[src/rtl/syscall_console_responder.sv]
// Syscall responder: prints signed ints / single chars as an ASCII byte stream and services exit.
// Define SYSCALL_STATS_EN to build the serviced-call and transferred-byte counters.
module syscall_console_responder #(
  parameter logic [31:0] CODE_PRINT_INT    = 32'd1,
  parameter logic [31:0] CODE_EXIT         = 32'd10,
  parameter logic [31:0] CODE_PRINT_CHAR   = 32'd11,
  parameter bit          NEWLINE_AFTER_INT = 1'b1
) (
  input  logic        clk,
  input  logic        rst,
  input  logic        req_valid,
  output logic        req_ready,
  input  logic [31:0] req_code,
  input  logic [31:0] req_arg,
  output logic        resp_done,
  output logic        resp_err,
  output logic        char_valid,
  output logic [7:0]  char_data,
  input  logic        char_ready,
  output logic        halted,
  output logic [31:0] stat_calls,
  output logic [31:0] stat_chars
);

  typedef enum logic [2:0] {
    ST_IDLE   = 3'd0,
    ST_CONV   = 3'd1,
    ST_SIGN   = 3'd2,
    ST_DIGITS = 3'd3,
    ST_NL     = 3'd4,
    ST_CHAR   = 3'd5,
    ST_DONE   = 3'd6
  } state_t;

  state_t      state_r, state_s;
  logic [31:0] bin_r, bin_s;
  logic [39:0] bcd_r, bcd_s, bcd_adj_s, bcd_shift_s, bcd_src_s;
  logic [4:0]  cnt_r, cnt_s;
  logic [3:0]  idx_r, idx_s, msd_s;
  logic        neg_r, neg_s;
  logic        halted_r, halted_s;
  logic        ready_r, ready_s;
  logic        done_r, done_s;
  logic        err_r, err_s;
  logic        cv_r, cv_s;
  logic [7:0]  cd_r, cd_s;

  // Double-dabble correction: add 3 to every BCD digit of 5 or more before shifting.
  function automatic logic [39:0] dd_adjust(input logic [39:0] v);
    logic [39:0] r;
    r = v;
    for (int i = 0; i < 10; i++) begin
      r[4*i +: 4] = (v[4*i +: 4] > 4'd4) ? (v[4*i +: 4] + 4'd3) : v[4*i +: 4];
    end
    return r;
  endfunction

  function automatic logic [3:0] msd(input logic [39:0] v);
    logic [3:0] r;
    r = 4'd0;
    for (int i = 0; i < 10; i++) begin
      if (v[4*i +: 4] != 4'd0) begin
        r = 4'(i);
      end else begin
        r = r;
      end
    end
    return r;
  endfunction

  function automatic logic [7:0] ascii_digit(input logic [39:0] v, input logic [3:0] i);
    logic [39:0] t;
    t = v >> {i, 2'b00};
    return 8'h30 + {4'h0, t[3:0]};
  endfunction

  assign bcd_adj_s   = dd_adjust(bcd_r);
  assign bcd_shift_s = {bcd_adj_s[38:0], bin_r[31]};
  // On the last conversion cycle the first digit comes from the value being written this cycle
  assign bcd_src_s   = (state_r == ST_CONV) ? bcd_shift_s : bcd_r;
  assign msd_s       = msd(bcd_src_s);

  // Next-state and next-output logic; every output is registered alongside the state
  always_comb begin
    state_s  = state_r;
    bin_s    = bin_r;
    bcd_s    = bcd_r;
    cnt_s    = cnt_r;
    idx_s    = idx_r;
    neg_s    = neg_r;
    halted_s = halted_r;
    done_s   = 1'b0;
    err_s    = 1'b0;
    cv_s     = 1'b0;
    cd_s     = cd_r;
    case (state_r)
      ST_IDLE: begin
        if (req_valid && ready_r) begin
          if (req_code == CODE_PRINT_INT) begin
            state_s = ST_CONV;
            bin_s   = req_arg[31] ? (32'd0 - req_arg) : req_arg;
            bcd_s   = 40'd0;
            cnt_s   = 5'd0;
            neg_s   = req_arg[31];
          end else if (req_code == CODE_PRINT_CHAR) begin
            state_s = ST_CHAR;
            cv_s    = 1'b1;
            cd_s    = req_arg[7:0];
          end else if (req_code == CODE_EXIT) begin
            state_s  = ST_DONE;
            done_s   = 1'b1;
            halted_s = 1'b1;
          end else begin
            state_s = ST_DONE;
            done_s  = 1'b1;
            err_s   = 1'b1;
          end
        end else begin
          state_s = ST_IDLE;
        end
      end
      ST_CONV: begin
        bin_s = {bin_r[30:0], 1'b0};
        bcd_s = bcd_shift_s;
        cnt_s = cnt_r + 5'd1;
        if (cnt_r == 5'd31) begin
          if (neg_r) begin
            state_s = ST_SIGN;
            cv_s    = 1'b1;
            cd_s    = 8'h2D;
          end else begin
            state_s = ST_DIGITS;
            idx_s   = msd_s;
            cv_s    = 1'b1;
            cd_s    = ascii_digit(bcd_shift_s, msd_s);
          end
        end else begin
          state_s = ST_CONV;
        end
      end
      ST_SIGN: begin
        if (char_ready) begin
          state_s = ST_DIGITS;
          idx_s   = msd_s;
          cv_s    = 1'b1;
          cd_s    = ascii_digit(bcd_r, msd_s);
        end else begin
          cv_s = 1'b1;
        end
      end
      ST_DIGITS: begin
        if (char_ready) begin
          if (idx_r == 4'd0) begin
            if (NEWLINE_AFTER_INT) begin
              state_s = ST_NL;
              cv_s    = 1'b1;
              cd_s    = 8'h0A;
            end else begin
              state_s = ST_DONE;
              done_s  = 1'b1;
            end
          end else begin
            idx_s = idx_r - 4'd1;
            cv_s  = 1'b1;
            cd_s  = ascii_digit(bcd_r, idx_r - 4'd1);
          end
        end else begin
          cv_s = 1'b1;
        end
      end
      ST_NL, ST_CHAR: begin
        if (char_ready) begin
          state_s = ST_DONE;
          done_s  = 1'b1;
        end else begin
          cv_s = 1'b1;
        end
      end
      ST_DONE: begin
        state_s = ST_IDLE;
      end
      default: begin
        state_s = ST_IDLE;
      end
    endcase
    ready_s = (state_s == ST_IDLE) && !halted_s;
  end

  // State and registered outputs
  always_ff @(posedge clk) begin
    if (rst) begin
      state_r  <= ST_IDLE;
      bin_r    <= 32'd0;
      bcd_r    <= 40'd0;
      cnt_r    <= 5'd0;
      idx_r    <= 4'd0;
      neg_r    <= 1'b0;
      halted_r <= 1'b0;
      ready_r  <= 1'b1;
      done_r   <= 1'b0;
      err_r    <= 1'b0;
      cv_r     <= 1'b0;
      cd_r     <= 8'h00;
    end else begin
      state_r  <= state_s;
      bin_r    <= bin_s;
      bcd_r    <= bcd_s;
      cnt_r    <= cnt_s;
      idx_r    <= idx_s;
      neg_r    <= neg_s;
      halted_r <= halted_s;
      ready_r  <= ready_s;
      done_r   <= done_s;
      err_r    <= err_s;
      cv_r     <= cv_s;
      cd_r     <= cd_s;
    end
  end

  assign req_ready  = ready_r;
  assign resp_done  = done_r;
  assign resp_err   = err_r;
  assign char_valid = cv_r;
  assign char_data  = cd_r;
  assign halted     = halted_r;

`ifdef SYSCALL_STATS_EN
  logic [31:0] calls_r, chars_r;

  // Serviced-request and transferred-byte counters, wrapping naturally
  always_ff @(posedge clk) begin
    if (rst) begin
      calls_r <= 32'd0;
      chars_r <= 32'd0;
    end else begin
      calls_r <= done_r ? (calls_r + 32'd1) : calls_r;
      chars_r <= (cv_r && char_ready) ? (chars_r + 32'd1) : chars_r;
    end
  end

  assign stat_calls = calls_r;
  assign stat_chars = chars_r;
`else
  assign stat_calls = 32'd0;
  assign stat_chars = 32'd0;
`endif

endmodule

[config.mk]
export PLATFORM = asap7
export DESIGN_NAME = syscall_console_responder
export DESIGN_NICKNAME = d
export VERILOG_FILES = /design/src/rtl/syscall_console_responder.sv
export SDC_FILE = /design/constraint.sdc
export NUM_CORES = 1
export LEC_CHECK = 0
export ABC_CLOCK_PERIOD_IN_PS = 340
export BUFFER_PORTS_ARGS = -buffer_cell BUFx3_ASAP7_75t_R
export CAP_MARGIN = 5
export CORE_AREA = 1 1 21.4 25.7
export CORNER = BC
export CTS_CLUSTER_SIZE = 16
export DETAILED_ROUTE_END_ITERATION = 8
export DIE_AREA = 0 0 22.4 26.7
export PLACE_DENSITY = 0.44
export SLEW_MARGIN = 5
export SYNTH_ARGS = -nofsm -noshare
export SYNTH_HDL_FRONTEND = slang
export SYNTH_SLANG_ARGS = --single-unit
[constraint.sdc]
# times in ps, capacitances in fF
create_clock -name clk -period 340 [get_ports clk]
set_input_delay 17 -clock clk [delete_from_list [all_inputs] [get_ports clk]]
set_output_delay 17 -clock clk [all_outputs]
set_load 2 [all_outputs]
After elaboration in Yosys (flattened, before gate mapping)
Index checks and enable logic that the tools add are counted.
W data, S select, Z words.
{ "word_totals": {"output_inout_bits": 77, "wordCells": 158, "register_bits": 98} }
{ "classes": {"order_cmp": 10, "bitwise": 2, "eq_ne": 18, "n_mux": 72, "addsub": 16, "reduce_logical": 25, "shift": 3} }
{ "op_table": {"columns": ["operator", "n"], "rows": [
  ["$mux W40", 3],
  ["$shr A40 B6 Y4", 3],
  ["$mux W32", 3],
  ["$mux W4", 22],
  ["$pmux W40 S2", 1],
  ["$eq A32 B4 Y1 const B", 2],
  ["$pmux W32 S2", 1],
  ["$mux W8", 6],
  ["$gt A4 B3 Y1 const B", 10],
  ["$reduce_bool A4 Y1", 10],
  ["$add A4 B2 Y4 const B", 9],
  ["$eq A32 B1 Y1 const B", 1],
  ["$pmux W8 S4", 1],
  ["$sub A1 B32 Y32 const A", 1],
  ["$mux W3", 8],
  ["$add A6 B4 Y7 const A", 3],
  ["$mux W1", 17],
  ["$ne A2 B2 Y1 const B", 8],
  ["$pmux W3 S5", 1],
  ["$mux W7", 2],
  ["$pmux W4 S3", 1],
  ["$mux W5", 2],
  ["$pmux W5 S2", 1],
  ["$reduce_and A7 Y1", 1],
  ["other kinds (22)", 29]
]} }

Depth between registers and ports, before layout
Gate-level depths: netlist of run 1.
{ "depth": {"depth_word": 18, "depth_mapped": 14, "depth_no_buf": 10} }

Worst setup path after synthesis of run 1
OpenSTA, ideal clock, no wires.
{ "synth_timing": {"path_type": "reg2reg", "start": "register state_r[1]", "end": "register cd_r[1], in the netlist char_data[1]", "stages_incl_launch_ff": 14, "t_arrival_ps": 325.7, "period_less_slack_ps": 340.8, "path_slack_ps": -0.8, "path_buffers": 3, "setup_time_ps": 15.1, "path_cell_list": "DFFHQNx1 -> BUFx3 -> INVx2 -> OR3x1 -> BUFx2 -> OR5x1 -> AO222x2 -> AO31x2 -> NAND2x1 -> BUFx2 -> OA21x2 -> AO221x1 -> OA211x2 -> OA31x2"} }
{ "synth_between": {"elab_chain_cells": 17} }
{ "synth_rtl": {"columns": ["item", "line", "source"], "rows": [
  ["from (decl)", "35", "state_t state_r, state_s;"],
  ["from (signal assigned)", "205", "state_r <= state_s;"],
  ["$eq A3 B1 Y1", "80, 96", null],
  ["$mux W40", "80", "assign bcd_src_s = (state_r == ST_CONV) ? bcd_shift_s : bcd_r;"],
  ["$reduce_bool A4 Y1", "62", "if (v[4*i +: 4] != 4'd0) begin"],
  ["$mux W1", "62", null],
  ["$mux W4 (8 in a row)", "62", null],
  ["$shr A40 B6 Y4", "73", "t = v >> {i, 2'b00};"],
  ["$add A6 B4 Y7", "74", "return 8'h30 + {4'h0, t[3:0]};"],
  ["$mux W7", "127", "if (neg_r) begin"],
  ["$mux W8", "126", "if (cnt_r == 5'd31) begin"],
  ["$pmux W8 S4", "96", "case (state_r)"],
  ["to (signal assigned)", "216", "cd_r <= cd_s;"],
  ["to (decl)", "46", "logic [7:0] cd_r, cd_s;"]
]} }
Several ways; a longest one is shown, not always the timed one. The select of a mux whose other input is x is not followed.
A chain may end at the register's enable or synchronous reset.

Worst setup path in the final report of run 1
{ "layout_timing": {"start": "register state_r[1]", "end": "register cd_r[3], in the netlist char_data[3]"} }
Same word-level chain as after synthesis.

==> results.json, run 1 <==
{
  "gp_congestion": 0.595,
  "cellPowerDensity_mw_per_mm2": 11300,
  "hold_viol": 0,
  "yosysWarnings": 1,
  "grt_pass1_vias": 9300,
  "fin_skew_ps": 3.12,
  "num_rows": 91,
  "ioPinCount": 145,
  "vias_per_cell": 7.29,
  "fillers": 2411,
  "gr-usage-m4_pct": 2.03,
  "ant_nets": 0,
  "dieArea_um2": 598,
  "switching_share_pct": 36.1,
  "seq_area_um2": 28.6,
  "leakagePower_nw": 102,
  "synth_top_area_share_pct": 23.1,
  "seqPwrFrac_pct": 32.4,
  "numCtsBuffers": 9,
  "async_reset_ff_share_pct": 0,
  "grt.busiest_layer": "M2",
  "cp_cell_sequence": "BUFx3 -> AND3x4 -> BUFx3 -> NAND2x1 -> AO221x1 -> AO31x2 -> NAND2x2 -> BUFx6f -> OR5x1 -> OA211x2 -> OA211x2 -> AOI221x1",
  "cts_tree": "done",
  "multi_input_area_um2": 80.1,
  "max_freq_ghz": 3.05,
  "cp_top_family": "compound AO/OA/AOI/OAI gates",
  "final_core_util_pct": 27.9,
  "finalPower_mw": 1.57,
  "worst_pin_slew_ps": 138,
  "cp.arrival_ps": 361,
  "wl_mm": 3.54,
  "drt-initial-drc-count": 273,
  "cap_violations": 0,
  "cts_setup_buffers": 0,
  "postSynthAreaPerCell_um2": 0.113,
  "initial_core_util_pct": 24.7,
  "status": "completed",
  "synth_top_cell_by_area": "DFFHQNx1",
  "dp_hpwl_mm": 2.75,
  "synthDistinctLibCells": 37,
  "synth_cells": 1092,
  "clockBufferDepth": 2,
  "yosys-top-cells-area": "DFFHQNx1 23%, BUFx2 9.0%, OA21x2 7.9%",
  "ys_seq_area_share_pct": 23.1,
  "io_buffers": 80,
  "whs_ps": 7.02,
  "synthToLayoutAreaGrowth_pct": 12.8,
  "crit_slowest_cell": "DFFHQNx1",
  "comb_power_share_pct": 41.3,
  "gr-usage-m3_pct": 14.9,
  "grt_overflow": 0,
  "final_cells": 1374,
  "grt_pass1_wl_mm": 5.28,
  "m2_usage_pct": 15.9,
  "crit_required_ps": 372,
  "final_max_slew_viol_count": 0,
  "num-nets-final": 1257,
  "cts.sinks": 98,
  "coreArea_um2": 500,
  "post-synth-top-count-cell": "BUFx2",
  "end_kind": "flop",
  "timing.final.crit_period_ps": 328,
  "finalSetupTns_ps": 0,
  "htreeDepth": 3,
  "synth_common_cells": "152 x BUFx2, 98 x DFFHQNx1, 97 x AO21x1",
  "drc": 0,
  "routedWlPerCell_um": 2.58,
  "slew-limit-headroom_pct": 56.9,
  "grt_max_degree": 39,
  "clkTransAtPathRegs_ps": 15,
  "antenna_cells": 0,
  "rsz0062_at_grt": "no",
  "timing.final.crit_share_pct": 96.5,
  "drive_gt1_share_pct": 37.8,
  "crit_path_max_incr_delay_ps": 41,
  "ys_seq_elements": 98,
  "setup_viol": 0,
  "synth_flop_cell": "DFFHQNx1",
  "cts-root-buf": "BUFx8",
  "dr.pass1.iters": 4,
  "hold_class": "in -> reg",
  "critPathBufInv": 3,
  "grt_util_all_layers_pct": 7.12,
  "p_int_mw": 1.00,
  "via_count": 10000,
  "power_switching_mw": 0.566,
  "critPathLaunchType": "flop",
  "die_h_um": 26.7,
  "cp_max_fo": 16,
  "max-vdd-ir-drop_mv": 3.87,
  "insertion_delay_ps": 46,
  "die_w_um": 22.4,
  "crit_type": "reg -> reg",
  "p_clk_share_pct": 26.3,
  "synth_area_um2": 124,
  "dp_cells": 1350
}
state kept, by name, indices dropped and copies added, names as in the netlist, 3 cells and up:
name and flops:
cnt_r 5, idx_r 4, bin_r 32, char_data 8, state_r 3, bcd_r 40
routing by layer:
metal	vias to the layer above	share of wire [%]	routed length [um]
M3	466	50	1780
M5	0	2.8	98
M4	90	6.7	238
M7	-	0	0
M1	3897	-	-
M2	5561	40	1430
M6	0	0	0
power by group through the flow:
| stage | sequential, mW | combinational, mW | clock (mW) |
|---|---|---|---|
| floorplan | 0.520 | 0.508 | 0 |
| global placement | 0.525 | 0.649 | 0 |
| detailed placement | 0.524 | 0.644 | 0 |
| CTS | 0.509 | 0.649 | 0.420 |
| global route | 0.510 | 0.678 | 0.430 |
| finish | 0.509 | 0.649 | 0.412 |
area by class of cell:
class / count / share of cell area, %
Multi-Input combinational cell: 756 / 57.5
Sequential cell: 98 / 20.5
Timing Repair Buffer: 178 / 11.4
Tap cell: 182 / 3.81
Inverter: 82 / 2.59
Clock buffer: 13 / 2.12
Tie cell: 64 / 2.01
Clock inverter: 1 / 0.0733
worst paths after layout:
| check | depth (start not counted) | from | slack (ps) | end |
|---|---|---|---|---|
| worst max register to register | 12 | state_r[1] | 12 | char_data[3] |
| worst min register to register | 1 | halted | 40 | halted |
| worst max-delay path | 12 | state_r[1] | 12 | char_data[3] |
| worst min-delay path | 4 | req_arg[16] | 7 | bin_r[16] |
worst reg2reg max path: stages (launching register included):
cell and delay, ps:
DFFHQNx1 41, BUFx3 23, AND3x4 32, BUFx3 26, NAND2x1 16, AO221x1 22, AO31x2 22, NAND2x2 20
BUFx6f 25, OR5x1 29, OA211x2 26, OA211x2 23, AOI221x1 12
cells by family after synthesis:
logic type / Yosys count / share of synthesized area, %
XOR/XNOR: 41 / 5.32
other: 1 / 0.0354
AO/OA/AOI/OAI: 367 / 33.8
flip-flops: 98 / 23.1
AND/OR/NAND/NOR: 348 / 25.6
buffers and inverters: 237 / 12.1
repair_timing:
| item | CTS | global route |
|---|---|---|
| resized for setup | 0 | 1 |
| hold endpoints to repair | 6 | 0 |
| hold buffers | 10 | 0 |
| endpoints found under the setup margin | 0 | 1 |
layout by cell type (no fill, tap or decap), types with 9 or more instances in the layout:
cell type    n
AND2x2      63
AND3x1      40
AO21x1      97
AO221x1     15
AOI21x1     29
BUFx2       11
BUFx3      161
BUFx8        9
DFFHQNx1    98
INVx1       81
NAND2x1     70
NOR2x1      56
OA211x2     37
OA21x2      95
OAI21x1     21
OAI22x1     33
OR3x1       66
OR4x1       13
OR5x1       16
TIELOx1     64
XNOR2x2     32
XOR2x2       9
stage by stage:
step | cell area (um2) | setup WS (ps)
6_report | 139 | 11.9
5_1_grt | 139 | 2.96
4_1_cts | 139 | 8.18
3_5_place_dp | 135 | 15.5
3_3_place_gp | 135 | 17.2
2_1_floorplan | 126 | 5.78
No activity file was read; power rests on OpenSTA's default activity.
==> run 2, diff against run 1 <==
Settings changed: CELL_PAD_IN_SITES_DETAIL_PLACEMENT from default to 1, CELL_PAD_IN_SITES_GLOBAL_PLACEMENT from default to 1, PLACE_DENSITY 0.44 to 0.53.
==> run 2 against run 1 <==
Effect of this change:
- sequential share of layout area fell by 0.083 points
- critical path depth decreased by 1
- hold slack worse by 6.5 ps
- combinational power grew 3%
- highest routed layer unchanged
==> results.json, run 2 (synthesized netlist as in run 1, its figures left out) <==
{
  "num-nets-final": 1262,
  "cts-root-buf": "BUFx8",
  "hp-start": "rst",
  "drive_gt1_share_pct": 38.2,
  "r2r_start": "state_r[2]",
  "initial_core_util_pct": 24.7,
  "rsz0062_at_grt": "no",
  "io_buffers": 80,
  "status": "completed",
  "cp_cell_sequence": "INVx1 -> OR3x2 -> BUFx3 -> OR5x1 -> AO22x1 -> OA21x2 -> OA21x2 -> OR5x1 -> OA211x2 -> OA211x2 -> AOI221x1",
  "crit_slowest_cell": "DFFHQNx1",
  "final_common_cell": "BUFx3",
  "hold_class": "in -> reg",
  "num_rows": 91,
  "cellPowerDensity_mw_per_mm2": 11100,
  "grt_util_all_layers_pct": 7.31,
  "dr.pass1.iters": 4,
  "numCtsBuffers": 9,
  "clockBufferDepth": 2,
  "antenna_cells": 0,
  "final_cell_mix": "167 x BUFx3, 98 x DFFHQNx1, 97 x AO21x1",
  "worst_pin_slew_ps": 114,
  "critPathLaunchType": "flop",
  "vias_per_cell": 7.31,
  "dp_hpwl_mm": 2.89,
  "end_kind": "flop",
  "ioPinCount": 145,
  "ant_nets": 0,
  "die_h_um": 26.7,
  "dp_cells": 1353,
  "leakagePower_nw": 102,
  "insertion_delay_ps": 47,
  "cp_top_family": "compound AO/OA/AOI/OAI gates",
  "final_max_slew_viol_count": 0,
  "routedWlPerCell_um": 2.63,
  "timing.final.crit_period_ps": 329,
  "multi_input_area_um2": 80.0,
  "setup_viol": 0,
  "r2r_slack_ps": 11,
  "largest_register_ff_count": 40,
  "finalSetupTns_ps": 0,
  "coreArea_um2": 500,
  "drc": 0,
  "grt_overflow": 0,
  "synthToLayoutAreaGrowth_pct": 13.3,
  "crit_path_max_incr_delay_ps": 40,
  "htreeDepth": 3,
  "whs_ps": 0.527,
  "cp.arrival_ps": 362,
  "fillers": 2765,
  "cp_max_fo": 11,
  "timing.final.crit_share_pct": 96.8,
  "via_count": 10100,
  "slew-limit-headroom_pct": 64.4,
  "cts.sinks": 98,
  "regMostFlops": "bcd_r",
  "final_cells": 1381,
  "crit_required_ps": 373,
  "seq_area_um2": 28.6,
  "gp_congestion": 0.586,
  "cap_violations": 0,
  "finalPower_mw": 1.56,
  "grt_pass1_vias": 9809,
  "clkTransAtPathRegs_ps": 16,
  "hold_viol": 0,
  "crit_start": "state_r[2]",
  "dieArea_um2": 598,
  "cts_tree": "done",
  "crit_type": "reg -> reg",
  "wl_mm": 3.63,
  "drt-initial-drc-count": 180,
  "die_w_um": 22.4,
  "grt_max_degree": 37,
  "max_freq_ghz": 3.04,
  "max-vdd-ir-drop_mv": 3.20,
  "grt_pass1_wl_mm": 5.46,
  "fin_skew_ps": 4.20,
  "critPathBufInv": 2
}
run 2: cell count changes in the layout (fill, tap and decap cells not counted), sizes merged:
cell     change
BUF          +3
INV          +2
CKINVDC      +2
run 2: power breakdown:
part	switching [mW]	total (mW)	internal, mW
Combinational	0.381	0.666	0.285
Clock	0.189	0.383	0.194
Sequential	0.0202	0.507	0.487
run 2: through the flow:
| step | instance area [um2] | worst slack, ps | utilization [%] |
|---|---|---|---|
| 3_5_place_dp | 136 | 8.65 | 27.1 |
| 4_1_cts | 140 | 2.20 | 27.9 |
| 6_report | 140 | 11.0 | 28.0 |
| 5_1_grt | 140 | 2.52 | 28.0 |
| 3_3_place_gp | 136 | 11.4 | 27.1 |
| 2_1_floorplan | 126 | 5.78 | - |
run 2: path summary, 6_finish.rpt:
path | cells after the start | end
worst max-delay path | 11 | char_data[3]
worst max register to register | 11 | char_data[3]
worst min register to register | 1 | halted
worst min-delay path | 2 | bcd_r[37]
run 2: cell type report:
cell class,instances,area share (%)
Inverter,82,2.57
Clock buffer,11,1.61
Multi-Input combinational cell,756,57.2
Sequential cell,98,20.4
Tie cell,64,2.00
Tap cell,182,3.79
Clock inverter,5,0.740
Timing Repair Buffer,183,11.6
run 2: routing by layer:
metal	part of all wire, %	track usage (%)	wire length, um	up-vias
M1	-	-	-	3910
M2	41	16.2	1470	5663
M3	51	15.7	1860	441
M4	5.8	1.74	211	85
M5	2.4	1.70	86	0
M6	0	0	0	0
M7	0	0	0	-
run 2: what timing repair did:
| action | in CTS | in global routing |
|---|---|---|
| endpoints found under the hold margin | 5 | 0 |
| endpoints found under the setup margin | 0 | 1 |
| hold buffers | 9 | 0 |
| resized for setup | 0 | 0 |
| setup buffers | 0 | 3 |
==> run 3, diff against run 2 <==
Settings changed: CORE_AREA 1 1 21.4 25.7 to 1 1 19.1 22.9, DIE_AREA 0 0 22.4 26.7 to 0 0 20.1 23.9, PLACE_DENSITY 0.53 to 0.64.
==> run 3 against run 2 <==
Effect of this change:
- sequential power is essentially flat
- hold slack gained 4.8 ps
- power is 0.62% lower
- count of clock-buffer cells in the layout up 2
- via count rose by 0.73%
- core utilization is 7.8 points higher
- worst setup slack got worse by 5.9 ps
- sequential cell count did not move
- critical path depth up 1
- cell area shrank 0.45%
- highest routed layer unchanged
==> results.json, run 3 (synthesized netlist as in run 1, its figures left out) <==
{
  "status": "completed",
  "drc": 0,
  "drive_gt1_share_pct": 38.3,
  "htreeDepth": 3,
  "gp_congestion": 0.610,
  "leakagePower_nw": 102,
  "setup_viol": 0,
  "cp_cell_sequence": "INVx1 -> AND3x4 -> BUFx4f -> AO21x1 -> AOI22x1 -> OAI21x1 -> BUFx6f -> AND3x1 -> OR5x1 -> OA211x2 -> OA211x2 -> AOI221x1",
  "crit_slowest_cell": "DFFHQNx1",
  "worst-path-stages": 12,
  "io_buffers": 80,
  "timing.critical_path.mode_cell": "OA211x2",
  "num-nets-final": 1265,
  "num_rows": 80,
  "cellPowerDensity_mw_per_mm2": 11100,
  "ant_nets": 0,
  "grt_max_degree": 47,
  "r2r_end": "char_data[3]",
  "rsz0062_at_grt": "no",
  "r2r_slack_ps": 5,
  "initial_core_util_pct": 31.7,
  "fin_skew_ps": 3.08,
  "timing.final.crit_period_ps": 335,
  "final_cell_mix": "168 x BUFx3, 98 x DFFHQNx1, 97 x AO21x1",
  "ioPinCount": 145,
  "dr.pass1.iters": 4,
  "cts-root-buf": "BUFx8",
  "grt_pass1_vias": 9598,
  "final_core_util_pct": 35.7,
  "crit_start": "state_r[0]",
  "critPathLaunchType": "flop",
  "grt_pass1_wl_mm": 5.13,
  "via_count": 10200,
  "numCtsBuffers": 9,
  "crit_end": "char_data[3]",
  "cp_top_family": "compound AO/OA/AOI/OAI gates",
  "cts.sinks": 98,
  "cp_max_fo": 22,
  "grt_util_all_layers_pct": 8.41,
  "finalPower_mw": 1.55,
  "final_max_slew_viol_count": 0,
  "crit_type": "reg -> reg",
  "worst_pin_slew_ps": 198,
  "cts_tree": "done",
  "slew-limit-headroom_pct": 38.0,
  "final_common_cell": "BUFx3",
  "vias_per_cell": 7.47,
  "finalSetupTns_ps": 0,
  "r2r_start": "state_r[0]",
  "grt_overflow": 0,
  "whs_ps": 5.29,
  "end_kind": "flop",
  "hold_class": "in -> reg",
  "crit_required_ps": 373,
  "coreArea_um2": 390,
  "synthToLayoutAreaGrowth_pct": 12.7,
  "die_w_um": 20.1,
  "cap_violations": 0,
  "insertion_delay_ps": 44,
  "crit_path_max_incr_delay_ps": 51,
  "wl_mm": 3.44,
  "dp_hpwl_mm": 2.63,
  "pre_cts_ws_ps": 2.25,
  "dieArea_um2": 480,
  "max-vdd-ir-drop_mv": 3.77,
  "drt-initial-drc-count": 240,
  "max_freq_ghz": 2.99,
  "regMostFlops": "bcd_r",
  "antenna_cells": 0,
  "routedWlPerCell_um": 2.52,
  "hold_viol": 0,
  "clkTransAtPathRegs_ps": 15,
  "cp.arrival_ps": 368,
  "die_h_um": 23.9,
  "fin_ws_ps": 5.05,
  "timing.final.crit_share_pct": 98.5,
  "clockBufferDepth": 2,
  "critPathBufInv": 3,
  "reg2regPathDepth": 12,
  "largest_register_ff_count": 40,
  "fillers": 2432
}
## run 3: worst min path at each step
stage,from,endpoint,slack [ps],cells past startpoint
final,req_arg[12],bin_r[12],5,4
after floorplan,req_arg[0],bin_r[0],22,2
after global routing,req_arg[12],bin_r[12],5,4
after CTS,req_arg[12],bin_r[12],2,4
after global placement,req_code[0],halted,39,3
after detailed placement,req_code[0],halted,39,3
## run 3: final cells by class
| cell class | count | area (um2) | area share [%] |
|---|---|---|---|
| multi-input combinational | 757 | 80.2 | 57.6 |
| sequential | 98 | 28.6 | 20.5 |
| timing repair buffer | 185 | 16.3 | 11.7 |
| tap | 160 | 4.67 | 3.35 |
| inverter | 82 | 3.60 | 2.59 |
| tie | 64 | 2.80 | 2.01 |
| clock buffer | 13 | 2.55 | 1.83 |
| clock inverter | 3 | 0.496 | 0.356 |
## run 3: per-stage QoR
step / instance area, um2 / instances
finish: 139 / 1362
global route: 139 / 1362
CTS: 138 / 1350
detailed placement: 134 / 1323
global placement: 134 / 1323
floorplan: 126 / 1155
## run 3: power by group
part           total (mW)  leakage, nW  internal (mW)  switching [mW]
Sequential          0.509         16.1          0.488          0.0216
Combinational       0.660         83.6          0.285           0.375
Clock               0.378         2.55          0.209           0.169
Total                1.55          102          0.981           0.566
## run 3: per-layer routing
metal  GRT usage, %  wire, um
M7                0         0
M6                0         0
M3             18.2      1730
M2             18.5      1340
M4             1.73       252
M5             2.11       117
## run 3: timing repair
| action | CTS | global route |
|---|---|---|
| pin swaps | 0 | 5 |
| endpoints found under the setup margin | 1 | 1 |
| gates cloned | 0 | 1 |
| setup buffers | 0 | 11 |
| resized for setup | 1 | 1 |
| hold buffers | 11 | 0 |
| endpoints found under the hold margin | 14 | 0 |
## run 3: worst reg2reg max path: cells and delay by family, from the launching register on
| family | cells | stage delay, ps |
|---|---|---|
| AOI/OAI and AO/OA | 6 | 126 |
| and+or+nand+nor | 3 | 85 |
| buffers and inverters | 3 | 63 |
| DFF | 1 | 51 |
